--- config.mk ---
export PLATFORM = ihp-sg13g2
export DESIGN_NAME = uart_tx_core
export DESIGN_NICKNAME = d
export VERILOG_FILES = /design/src/rtl/uart_tx_core.sv
export SDC_FILE = /design/constraint.sdc
export NUM_CORES = 1
export LEC_CHECK = 0
export BUFFER_PORTS_ARGS = -buffer_cell sg13g2_buf_2
export CAP_MARGIN = 0
export CORE_ASPECT_RATIO = 0.5
export CORE_MARGIN = 24
export CORE_UTILIZATION = 40
export CTS_BUF_LIST = sg13g2_buf_4 sg13g2_buf_8
export CTS_CLUSTER_DIAMETER = 120
export DETAILED_ROUTE_END_ITERATION = 10
export GPL_TIMING_DRIVEN = 0
export PLACE_DENSITY_LB_ADDON = 0.2
export SLEW_MARGIN = 15
export SYNTH_ARGS = -nofsm -noshare
export SYNTH_HDL_FRONTEND = slang
export SYNTH_SLANG_ARGS = --single-unit
--- constraint.sdc ---
create_clock -name CLK -period 2 [get_ports CLK]
set_input_delay 0.4 -clock CLK [delete_from_list [all_inputs] [get_ports CLK]]
set_output_delay 0.4 -clock CLK [all_outputs]
set_load 0.05 [all_outputs]
--- src/rtl/uart_tx_core.sv ---
// uart_tx_core: serial transmit half of the UART.
// Sends start bit, DATA_WIDTH data bits (LSB first), optional parity and one
// stop bit. Each bit lasts Prescale clock cycles (0 behaves as 1). A new word
// accepted on the last stop cycle follows with no idle gap.
module uart_tx_core #(
    parameter int DATA_WIDTH     = 8,
    parameter int PRESCALE_WIDTH = 6
) (
    input  logic                      CLK,
    input  logic                      RST,
    input  logic [DATA_WIDTH-1:0]     P_DATA,
    input  logic                      Data_Valid,
    input  logic                      PAR_EN,
    input  logic                      PAR_TYP,
    input  logic [PRESCALE_WIDTH-1:0] Prescale,
    output logic                      TX_OUT,
    output logic                      Busy
);

    localparam int IDX_W = (DATA_WIDTH > 1) ? $clog2(DATA_WIDTH) : 1;
    localparam logic [IDX_W-1:0] IDX_LAST = IDX_W'(DATA_WIDTH - 1);

    typedef enum logic [2:0] {
        IDLE,
        START,
        DATA,
        PARITY,
        STOP
    } state_t;

    state_t                    state, state_nx;
    logic [PRESCALE_WIDTH-1:0] cnt, cnt_nx;
    logic [IDX_W-1:0]          idx, idx_nx;
    logic [DATA_WIDTH-1:0]     data_q;
    logic                      par_en_q;
    logic                      par_typ_q;
    logic [PRESCALE_WIDTH-1:0] presc_q;
    logic [PRESCALE_WIDTH-1:0] cnt_last;
    logic                      bit_end;
    logic                      load;
    logic                      tx_nx;
    logic                      busy_nx;

    // Parity over the latched word: even = XOR of data, odd = its inverse.
    function automatic logic calc_parity(input logic [DATA_WIDTH-1:0] d,
                                         input logic odd);
        calc_parity = (^d) ^ odd;
    endfunction

    // Last count of a bit period; a latched prescale of 0 acts as 1.
    assign cnt_last = (presc_q == '0) ? '0 : presc_q - PRESCALE_WIDTH'(1);
    assign bit_end  = (cnt == cnt_last);

    // Next-state, counter/index and next line level; outputs are registered
    // from the next state so an accept drives the start bit from that edge.
    always_comb begin
        state_nx = state;
        cnt_nx   = cnt;
        idx_nx   = idx;
        load     = 1'b0;
        tx_nx    = 1'b1;
        busy_nx  = 1'b0;

        if (state == IDLE) begin
            if (Data_Valid) begin
                load     = 1'b1;
                state_nx = START;
                cnt_nx   = '0;
                idx_nx   = '0;
            end
        end else if (!bit_end) begin
            cnt_nx = cnt + PRESCALE_WIDTH'(1);
        end else begin
            cnt_nx = '0;
            case (state)
                START: begin
                    state_nx = DATA;
                    idx_nx   = '0;
                end
                DATA: begin
                    if (idx == IDX_LAST) begin
                        state_nx = par_en_q ? PARITY : STOP;
                        idx_nx   = '0;
                    end else begin
                        idx_nx = idx + IDX_W'(1);
                    end
                end
                PARITY: state_nx = STOP;
                STOP: begin
                    if (Data_Valid) begin
                        load     = 1'b1;
                        state_nx = START;
                        idx_nx   = '0;
                    end else begin
                        state_nx = IDLE;
                    end
                end
                default: state_nx = IDLE;
            endcase
        end

        case (state_nx)
            START:   tx_nx = 1'b0;
            DATA:    tx_nx = data_q[idx_nx];
            PARITY:  tx_nx = calc_parity(data_q, par_typ_q);
            default: tx_nx = 1'b1;
        endcase
        busy_nx = (state_nx != IDLE);
    end

    // State, bit-period counter, bit index and registered line outputs.
    always_ff @(posedge CLK) begin
        if (!RST) begin
            state  <= IDLE;
            cnt    <= '0;
            idx    <= '0;
            TX_OUT <= 1'b1;
            Busy   <= 1'b0;
        end else begin
            state  <= state_nx;
            cnt    <= cnt_nx;
            idx    <= idx_nx;
            TX_OUT <= tx_nx;
            Busy   <= busy_nx;
        end
    end

    // Holding registers capture the word and frame settings on accept only.
    always_ff @(posedge CLK) begin
        if (!RST) begin
            data_q    <= '0;
            par_en_q  <= 1'b0;
            par_typ_q <= 1'b0;
            presc_q   <= '0;
        end else if (load) begin
            data_q    <= P_DATA;
            par_en_q  <= PAR_EN;
            par_typ_q <= PAR_TYP;
            presc_q   <= Prescale;
        end
    end

endmodule

==> results of run 1 <==
cell type report:
class / count / area share (%)
tie cells: 30 / 5.08
clock inverters: 2 / 0.254
multi-input cells: 183 / 44.5
flip-flops and latches: 30 / 34.5
repair buffers: 37 / 7.95
plain buffers: 11 / 2.45
clock buffers: 9 / 3.05
inverters: 17 / 2.16
worst max-delay path, delay by kind of cell (launching register included):
| family | cells | cell delay [ps] |
|---|---|---|
| AND/OR/NAND/NOR | 4 | 530 |
| flip-flops | 1 | 210 |
| AO/OA/AOI/OAI | 3 | 340 |
| buffers and inverters | 4 | 440 |
| multiplexers | 2 | 360 |
worst max-delay path by stage:
stage / from / end / slack [ps] / depth (start not counted)
6_report: presc_q[2] / TX_OUT / -20 / 13
5_1_grt: presc_q[2] / TX_OUT / -210 / 13
4_1_cts: presc_q[3] / TX_OUT / -30 / 11
3_5_place_dp: presc_q[2] / TX_OUT / -200 / 12
3_3_place_gp: presc_q[2] / TX_OUT / -70 / 10
2_1_floorplan: presc_q[2] / TX_OUT / 190 / 11
placed cells by master (no fill, tap or decap), drive strengths merged:
master,instances
tiehi,30
and2,8
a221oi,4
mux2,8
nor2,16
a22oi,8
or2,1
xnor2,10
a21o,6
xor2,2
nand2,37
nand3,6
inv,19
nor4,7
or4,3
and3,2
nand2b,2
nand3b,1
o21ai,10
or3,2
and4,3
nor3,11
buf,57
dfrbpq,30
a21oi,23
nor2b,7
nand4,5
mux4,1
stage by stage:
step	hold slack (ps)	total power, mW	util [%]
after floorplan	278	1.84	-
after global placement	291	2.02	46.3
after detailed placement	296	2.08	47.0
after CTS	306	2.50	49.8
after global routing	316	2.70	50.0
final	303	2.51	50.0
registers in the layout (all words and copies together), names as in the netlist:
signal,flops
data_q,8
cnt,6
presc_q,6
idx,3
state,3
Busy,1
TX_OUT,1
par_en_q,1
par_typ_q,1
logic make-up after synthesis:
| family | synth area share (%) |
|---|---|
| buffers and inverters | 5.53 |
| DFF | 41.1 |
| muxes | 5.12 |
| and+or+nand+nor | 28.6 |
| AOI/OAI and AO/OA | 14.6 |
| other | 0.203 |
| xor gates and xnor gates | 4.87 |
power by group:
part           switching (mW)  internal [mW]
logic                   0.583          0.508
clock network           0.152          0.167
registers              0.0872           1.01
routing by layer:
metal	routed length (um)	vias up	GRT usage, %
Metal1	-	990	-
Metal2	3540	785	12.3
Metal3	2750	55	7.05
Metal4	276	0	0.113
Metal5	0	-	0
repair_timing:
action	in CTS	in global routing
cloned	0	0
setup buffers	8	1
gates resized for setup	9	3
setup endpoints to repair	1	13
pin swaps	6	1
==> results.md, run 1 <==
* Setup TNS at -23.5 ps
* Share of layout cells above drive strength 1 at 15.7%
* Leak Pwr at 287 nW
* Flop2flop setup slack at -20 ps
* Non-filler instance count after layout at 319
* Top Ports at 21
* RD Place Congestion at 0.474
* Worst slack, placed at -202 ps
* Critical Path Fanout Max at 8
* Area of the multi-input gates at 1910 um^2
* CTS Sinks at 30
* Synth top area cells: dfrbpq_1, nand2_1, a21oi_1
* Die width at 182 um
* First-pass GRT wire length at 11.0 mm
* CP endpoint kind: register
* Well Taps at 0
* Startpoint Class: register
* Status: finished with violations
* Post-Synthesis Cells at 242
* Global-route total usage across every layer at 4.66%
* PnR worst setup slack at -23.5 ps
* Yosys reg bits at 30
* Root buffer cell: buf_4
* Top cells by count, synth: nand2_1, dfrbpq_1, a21oi_1
* FP Rows at 17
* Clock period minus worst slack at 2020 ps
* ANT nets after route at 0
* Hold Path End: par_en_q
* Core ar. at 8570 um^2
* H-Tree Depth at 3
* Most frequent cell after synthesis: nand2_1
* Max-fanout violation count at 0
* Total wire length at 6.56 mm
* Endpoints failing setup at 1
* Hold Crit Depth at 2
* Die ar. at 20900 um^2
* Post-synth top area share at 41.1%
* Placement Cell Area at 4030 um^2
* Clock transition at path regs at 40 ps
* IO buf count at 20
* Max-slew violation count at 0
* Fin area at 4290 um^2
* Tightest Pin Transition at 256 ps
* Crit-path cells: buf_8, nor4_2, buf_1, or4_1, and4_1, nor4_2, a21o_2, buf_8, a221oi_1, buf_4, mux2_1, mux4_1, o21ai_1
* Largest area contributor in the netlist: dfrbpq_1
* Tcrit/Tclk final at 101%
* Syn-to-layout area delta at 19.9%
* CTS tree: done
* Failing checks: setup timing
* Vias in the first global route at 1838
* Clk_skew at 11.0 ps
* Cells on worst reg2reg path at 13
* Largest net degree at the start of global routing at 9
* Highest Clock Rate at 494 MHz
* Final Hold Fails at 0
* R2r startpoint: presc_q[2]
* Arr. time, crit path at 2120 ps
* Clock Path Buffers at 2
* Post-Synthesis Cell Area at 3580 um^2
* Die Ht at 115 um
* Post-synthesis sequential area ratio at 41.1%
* Vias at 1830
* Power Dens Cells at 584 nW/um^2
* # diodes at 0
* Hold Path Class: reg -> reg
* Placed insts at 299
* Clock Latency Late Sink at 230 ps
* Worst path required time at 2090 ps
* WS Path Type: reg -> reg
* Vias/cell at 5.74
* Initial Util at 41.7%
* Distinct cells, synth at 34
* Syn_area_per_cell at 14.8 um^2
* Hold Crit Start: par_en_q
* Worst IR Drop VDD at 8.00 mV
* Initial DRT Pass Iterations at 4
* CTS Hold Bufs at 0
* RSZ-0062 raised after global routing: yes
* Main synth FF type: dfrbpq_1
* DP Wirelength at 5.06 mm
* CP peak stage delay at 210 ps
* Final Net Count at 338
* FF/Latch Area at 1480 um^2
* Initial antenna violation count at 0
* Warnings from Yosys at 1
* # fillers at 500
* Count of maximum capacitance violations at 0
* Residual DRC at 0
* DR iter-0 viols at 134
* Overflow after GRT at 0
* CP max stage cell: dfrbpq_2
* WL/cell at 20.6 um
* Worst slew margin at 89.8%
* RR Endpoint: TX_OUT
* Total CTS buffers at 9
Note: power is estimated with default switching activity, not from simulation.
==> run 2: changes to the inputs <==
--- a/config.mk
+++ b/config.mk
@@ -7,7 +7,7 @@
 export LEC_CHECK = 0
 export BUFFER_PORTS_ARGS = -buffer_cell sg13g2_buf_2
 export CAP_MARGIN = 0
-export CORE_ASPECT_RATIO = 0.5
+export CORE_ASPECT_RATIO = 1.2
 export CORE_MARGIN = 24
 export CORE_UTILIZATION = 40
 export CTS_BUF_LIST = sg13g2_buf_4 sg13g2_buf_8
==> run 2 against run 1 <==
Against the previous run:
- clock power shrank 3%
- final cell count grew 1.3%
- first-iteration DRC count shrank 24%
- routed wire length grew 0.17%
- flip-flop and latch count is the same
- largest cell class unchanged
- sequential share of layout area is essentially flat
- sequential power is essentially flat
- the run now ends clean
- worst setup slack gained 26 ps
- highest routed layer unchanged
- largest power group unchanged
==> results.md, run 2 (synthesis gave the netlist of run 1 again) <==
* Clock Path Buffers at 2
* Clock transition at path regs at 40 ps
* R2r startpoint: presc_q[1]
* Root buffer cell: buf_4
* CP delay by family, top: simple AND/OR/NAND/NOR gates
* Top reg by flops: data_q
* Power Dens Cells at 582 nW/um^2
* Vias at 1861
* Total wire length at 6.57 mm
* Hold Path Class: reg -> reg
* Biggest regs: data_q (8), cnt (6), presc_q (6)
* Top Ports at 21
* CP endpoint kind: register
* Power Total at 2.50 mW
* Vias in the first global route at 1878
* First-pass GRT wire length at 11.1 mm
* # fillers at 527
* Share of layout cells above drive strength 1 at 15.2%
* Initial antenna violation count at 0
* Worst IR Drop VDD at 3.67 mV
* Final Net Count at 342
* IO buf count at 20
* FF/Latch Area at 1480 um^2
* Largest net degree at the start of global routing at 9
* Total CTS buffers at 9
* CTS tree: done
* CP max stage cell: dfrbpq_2
* DR iter-0 viols at 102
* WS Path Type: reg -> reg
* RD Place Congestion at 0.472
* RR Endpoint: TX_OUT
* Residual DRC at 0
* Most frequent cells in the layout: nand2_1, tiehi, buf_1
* Max-slew violation count at 0
* Syn-to-layout area delta at 20.2%
* Hold Crit Start: par_en_q
* Highest Clock Rate at 501 MHz
* Flop2flop setup slack at 2 ps
* Tightest Pin Transition at 383 ps
* Hold Crit Depth at 2
* Core ar. at 8440 um^2
* Initial Util at 42.4%
* Vias/cell at 5.76
* Critical Path Fanout Max at 8
* Setup TNS at 0 ps
* H-Tree Depth at 3
* Cells on worst reg2reg path at 13
* Clk_skew at 4.62 ps
* FP Rows at 26
* Tcrit/Tclk final at 99.9%
* Max-fanout violation count at 0
* Buf+Inv Stages, Crit Path at 4
* Crit-path cells: buf_1, nor4_2, buf_1, or4_1, and4_1, nor4_2, a21o_2, buf_8, a221oi_1, buf_4, mux2_1, mux4_1, o21ai_1
* RSZ-0062 raised after global routing: yes
* Count of maximum capacitance violations at 0
* WL/cell at 20.3 um
* Core Util, Final at 50.9%
* Overflow after GRT at 0
* ANT nets after route at 0
* Die ar. at 20400 um^2
* # diodes at 0
* Clock period minus worst slack at 2000 ps
* Status: finished, final reports clean
* Leak Pwr at 270 nW
* Placed insts at 299
* Hold Path End: par_en_q
* Startpoint Class: register
* Worst slew margin at 84.7%
* Well Taps at 0
* Clock Latency Late Sink at 220 ps
* CTS Sinks at 30
* DP Wirelength at 4.94 mm
* Worst path required time at 2100 ps
* Global-route total usage across every layer at 4.83%
* Non-filler instance count after layout at 323
* Placement Cell Area at 4030 um^2
* Fin area at 4300 um^2
* Endpoints failing setup at 0
* Most common cell after layout, fill and taps aside: nand2_1
* Area of the multi-input gates at 1910 um^2
* Final Hold Fails at 0
* Initial DRT Pass Iterations at 4
* Die Ht at 152 um
* Largest register FFs at 8
* CP peak stage delay at 230 ps
* Die width at 134 um
* Arr. time, crit path at 2090 ps
## run 2: cell type report
type                            count  share of cell area [%]
Multi-Input combinational cell    183                    44.4
Sequential cell                    30                    34.5
Inverter                           17                    2.15
Clock inverter                      2                   0.253
Tie cell                           30                    5.06
Buffer                             11                    2.45
Clock buffer                        9                    3.04
Timing Repair Buffer               41                    8.18
## run 2: stage by stage
step | worst slack [ps] | hold slack (ps)
floorplan | 192 | 278
global placement | -29.1 | 288
detailed placement | -211 | 295
CTS | -15.0 | 306
global route | -159 | 327
finish | 2.11 | 303
## run 2: worst reg2reg max path, delay by kind of cell, from the launching register on
family | cells | stage delay [ps]
DFF | 1 | 230
muxes | 2 | 370
AOI/OAI and AO/OA | 3 | 340
buffers and inverters | 4 | 460
and+or+nand+nor | 4 | 480
## run 2: per-layer routing
metal | up-vias | GRT usage (%) | routed length (um)
Metal5 | - | 0 | 0
Metal4 | 0 | 0.0881 | 130
Metal2 | 818 | 12.1 | 3550
Metal3 | 37 | 7.59 | 2880
Metal1 | 1006 | - | -
## run 2: worst max path at each step
stage	slack, ps	startpoint	cells after the start	endpoint
finish	2	presc_q[1]	13	TX_OUT
detailed placement	-210	presc_q[2]	12	TX_OUT
floorplan	190	presc_q[2]	11	TX_OUT
global route	-160	presc_q[1]	12	TX_OUT
global placement	-30	presc_q[1]	11	TX_OUT
CTS	-10	presc_q[3]	11	TX_OUT
## run 2: what timing repair did
action                     CTS  global route
pin swaps                    6             2
hold endpoints to repair     0             0
hold buffers                 0             0
setup buffers                8             5
setup endpoints to repair    9            10
resized for setup           11             1
## run 2: power breakdown
part	total, mW	switching [mW]	internal, mW
sequential	1.10	0.0848	1.01
combinational	1.10	0.595	0.503
clock	0.310	0.143	0.167
total	2.50	0.822	1.68
==> run 3: changes to the inputs <==
--- a/config.mk
+++ b/config.mk
@@ -11,7 +11,7 @@
 export CORE_MARGIN = 24
 export CORE_UTILIZATION = 40
 export CTS_BUF_LIST = sg13g2_buf_4 sg13g2_buf_8
-export CTS_CLUSTER_DIAMETER = 120
+export CTS_CLUSTER_DIAMETER = 150
 export DETAILED_ROUTE_END_ITERATION = 10
 export GPL_TIMING_DRIVEN = 0
 export PLACE_DENSITY_LB_ADDON = 0.2
==> constraint.sdc (replaced) <==
create_clock -name CLK -period 2.3 [get_ports CLK]
set_input_delay 0.46 -clock CLK [delete_from_list [all_inputs] [get_ports CLK]]
set_output_delay 0.46 -clock CLK [all_outputs]
set_load 0.05 [all_outputs]
==> run 3 against run 2 <==
Against the previous run:
- global-route usage fell by 0.12 points
- clock power fell by 13%
- via count fell by 3.3%
- register-to-register slack improved by 220 ps
- die area did not move
- worst setup slack improved by 220 ps
- count of clock-buffer cells in the layout did not move
- routed wire length fell by 3.4%
- total power fell by 17%
- utilization fell by 1.4 points
- final cell count fell by 3.7%
- largest cell class unchanged
==> results.md, run 3 (synthesis gave the netlist of run 1 again) <==
* Startpoint Class: register
* Share of layout cells above drive strength 1 at 13.5%
* Reg power frac at 45.8%
* Syn-to-layout area delta at 16.9%
* IO buf count at 20
* Final Net Count at 330
* Hold Path End: par_en_q
* Initial DRT Pass Iterations at 4
* RD Place Congestion at 0.472
* # fillers at 534
* Worst IR Drop VDD at 3.13 mV
* H-Tree Depth at 3
* Max-fanout violation count at 0
* R2r startpoint: presc_q[0]
* RR Endpoint: TX_OUT
* CP max stage cell: dfrbpq_1
* Overflow after GRT at 0
* Clock Path Buffers at 2
* Clk_skew at 5.36 ps
* Top reg by flops: data_q
* Crit-path cells: nor2_2, a21o_1, o21ai_1, a221oi_1, buf_2, buf_2, mux2_1, a221oi_1, buf_4, mux2_1, mux4_1, o21ai_1
* CP endpoint kind: register
* Die ar. at 20400 um^2
* DR iter-0 viols at 108
* Most frequent cells in the layout: nand2_1, tiehi, dfrbpq_1
* Hold Path Class: reg -> reg
* DP Wirelength at 4.94 mm
* Sw power at 685 uW
* Worst slew margin at 84.7%
* Core Util, Final at 49.5%
* Leak Pwr at 276 nW
* Vias at 1800
* Largest register FFs at 8
* Well Taps at 0
* Root buffer cell: buf_4
* FF/Latch Area at 1480 um^2
* Most common cell after layout, fill and taps aside: nand2_1
* Hold Crit Start: par_en_q
* Clock share of power at 13.0%
* Tcrit/Tclk final at 90.4%
* Power Dens Cells at 497 nW/um^2
* Max-slew violation count at 0
* Worst path required time at 2400 ps
* Die Ht at 152 um
* Die width at 134 um
* First-pass GRT wire length at 10.8 mm
* # diodes at 0
* Initial antenna violation count at 0
* FP Rows at 26
* Critical Path Fanout Max at 8
* Setup TNS at 0 ps
* Hold Crit Depth at 2
* Residual DRC at 0
* Buf+Inv Stages, Crit Path at 3
* WS Path Type: reg -> reg
* CTS Sinks at 30
* Cells on worst reg2reg path at 12
* Initial Util at 42.4%
* Vias/cell at 5.79
* Int Power at 1.39 mW
* Clock Latency Late Sink at 220 ps
* Total wire length at 6.35 mm
* CP peak stage delay at 250 ps
* Clock period minus worst slack at 2080 ps
* Clock transition at path regs at 40 ps
* Area of the multi-input gates at 1900 um^2
* Tightest Pin Transition at 383 ps
* Highest Clock Rate at 481 MHz
* CP delay by family, top: compound AO/OA/AOI/OAI gates
* WL/cell at 20.4 um
* Endpoints failing setup at 0
* Count of maximum capacitance violations at 0
* Vias in the first global route at 1828
* Top Ports at 21
* CTS Hold Bufs at 0
* Total CTS buffers at 9
* ANT nets after route at 0
* RSZ-0062 raised after global routing: no
* Sw Ratio at 32.9%
* Core ar. at 8440 um^2
* Status: finished, final reports clean
* Biggest regs: data_q (8), cnt (6), presc_q (6)
* Largest net degree at the start of global routing at 9
* Final Hold Fails at 0
* CTS tree: done
* Arr. time, crit path at 2180 ps
* Gate power share at 41.2%
* Flop2flop setup slack at 220 ps
* Global-route total usage across every layer at 4.71%
==> run 3: worst max-delay path by stage <==
stage / startpoint / to / slack [ps] / cells past startpoint
2_1_floorplan: presc_q[2] / TX_OUT / 490 / 11
3_3_place_gp: presc_q[1] / TX_OUT / 270 / 11
3_5_place_dp: presc_q[2] / TX_OUT / 90 / 12
4_1_cts: presc_q[1] / TX_OUT / 70 / 12
5_1_grt: cnt[0] / TX_OUT / 10 / 12
6_report: presc_q[0] / TX_OUT / 220 / 12
==> run 3: area by class of cell <==
type	count	share of cell area [%]
buffer	11	2.52
clock buffer	9	3.12
clock inverter	2	0.260
inverter	17	2.21
multi-input combinational	183	45.5
sequential	30	35.3
tie	30	5.20
timing repair buffer	29	5.94
==> run 3: timing repair <==
item                       in CTS  in global routing
resized for setup               0                  4
setup buffers                   0                  1
setup endpoints to repair       0                  1
==> run 3: layer usage <==
metal / wire [um] / up-vias / global-route usage, %
Metal5: 0 / - / 0
Metal4: 40 / 0 / 0
Metal3: 2840 / 18 / 7.50
Metal2: 3470 / 804 / 11.7
Metal1: - / 978 / -
==> run 3: stage by stage <==
| stage | instances | setup slack, ps | area (um^2) | total power, mW | hold slack (ps) |
|---|---|---|---|---|---|
| floorplan | 271 | 492 | 3790 | 1.60 | 278 |
| global placement | 291 | 271 | 3970 | 1.76 | 288 |
| detailed placement | 299 | 88.7 | 4030 | 1.80 | 295 |
| CTS | 310 | 75.0 | 4170 | 2.08 | 306 |
| global route | 311 | 10.7 | 4180 | 2.24 | 330 |
| finish | 311 | 221 | 4180 | 2.08 | 303 |
==> run 3: worst reg2reg max path: stages (launching register included) <==
cell and delay [ps]:
dfrbpq_1 250, nor2_2 120, a21o_1 130, o21ai_1 70, a221oi_1 200, buf_2 140
buf_2 120, mux2_1 180, a221oi_1 150, buf_4 150, mux2_1 170, mux4_1 200
o21ai_1 80
==> run 3: power by group through the flow <==
stage	logic (mW)	registers [mW]	clock network [mW]
final	0.857	0.953	0.270
after global routing	0.958	0.969	0.308
after CTS	0.848	0.951	0.283
after detailed placement	0.843	0.959	0
after global placement	0.804	0.956	0
after floorplan	0.636	0.963	0
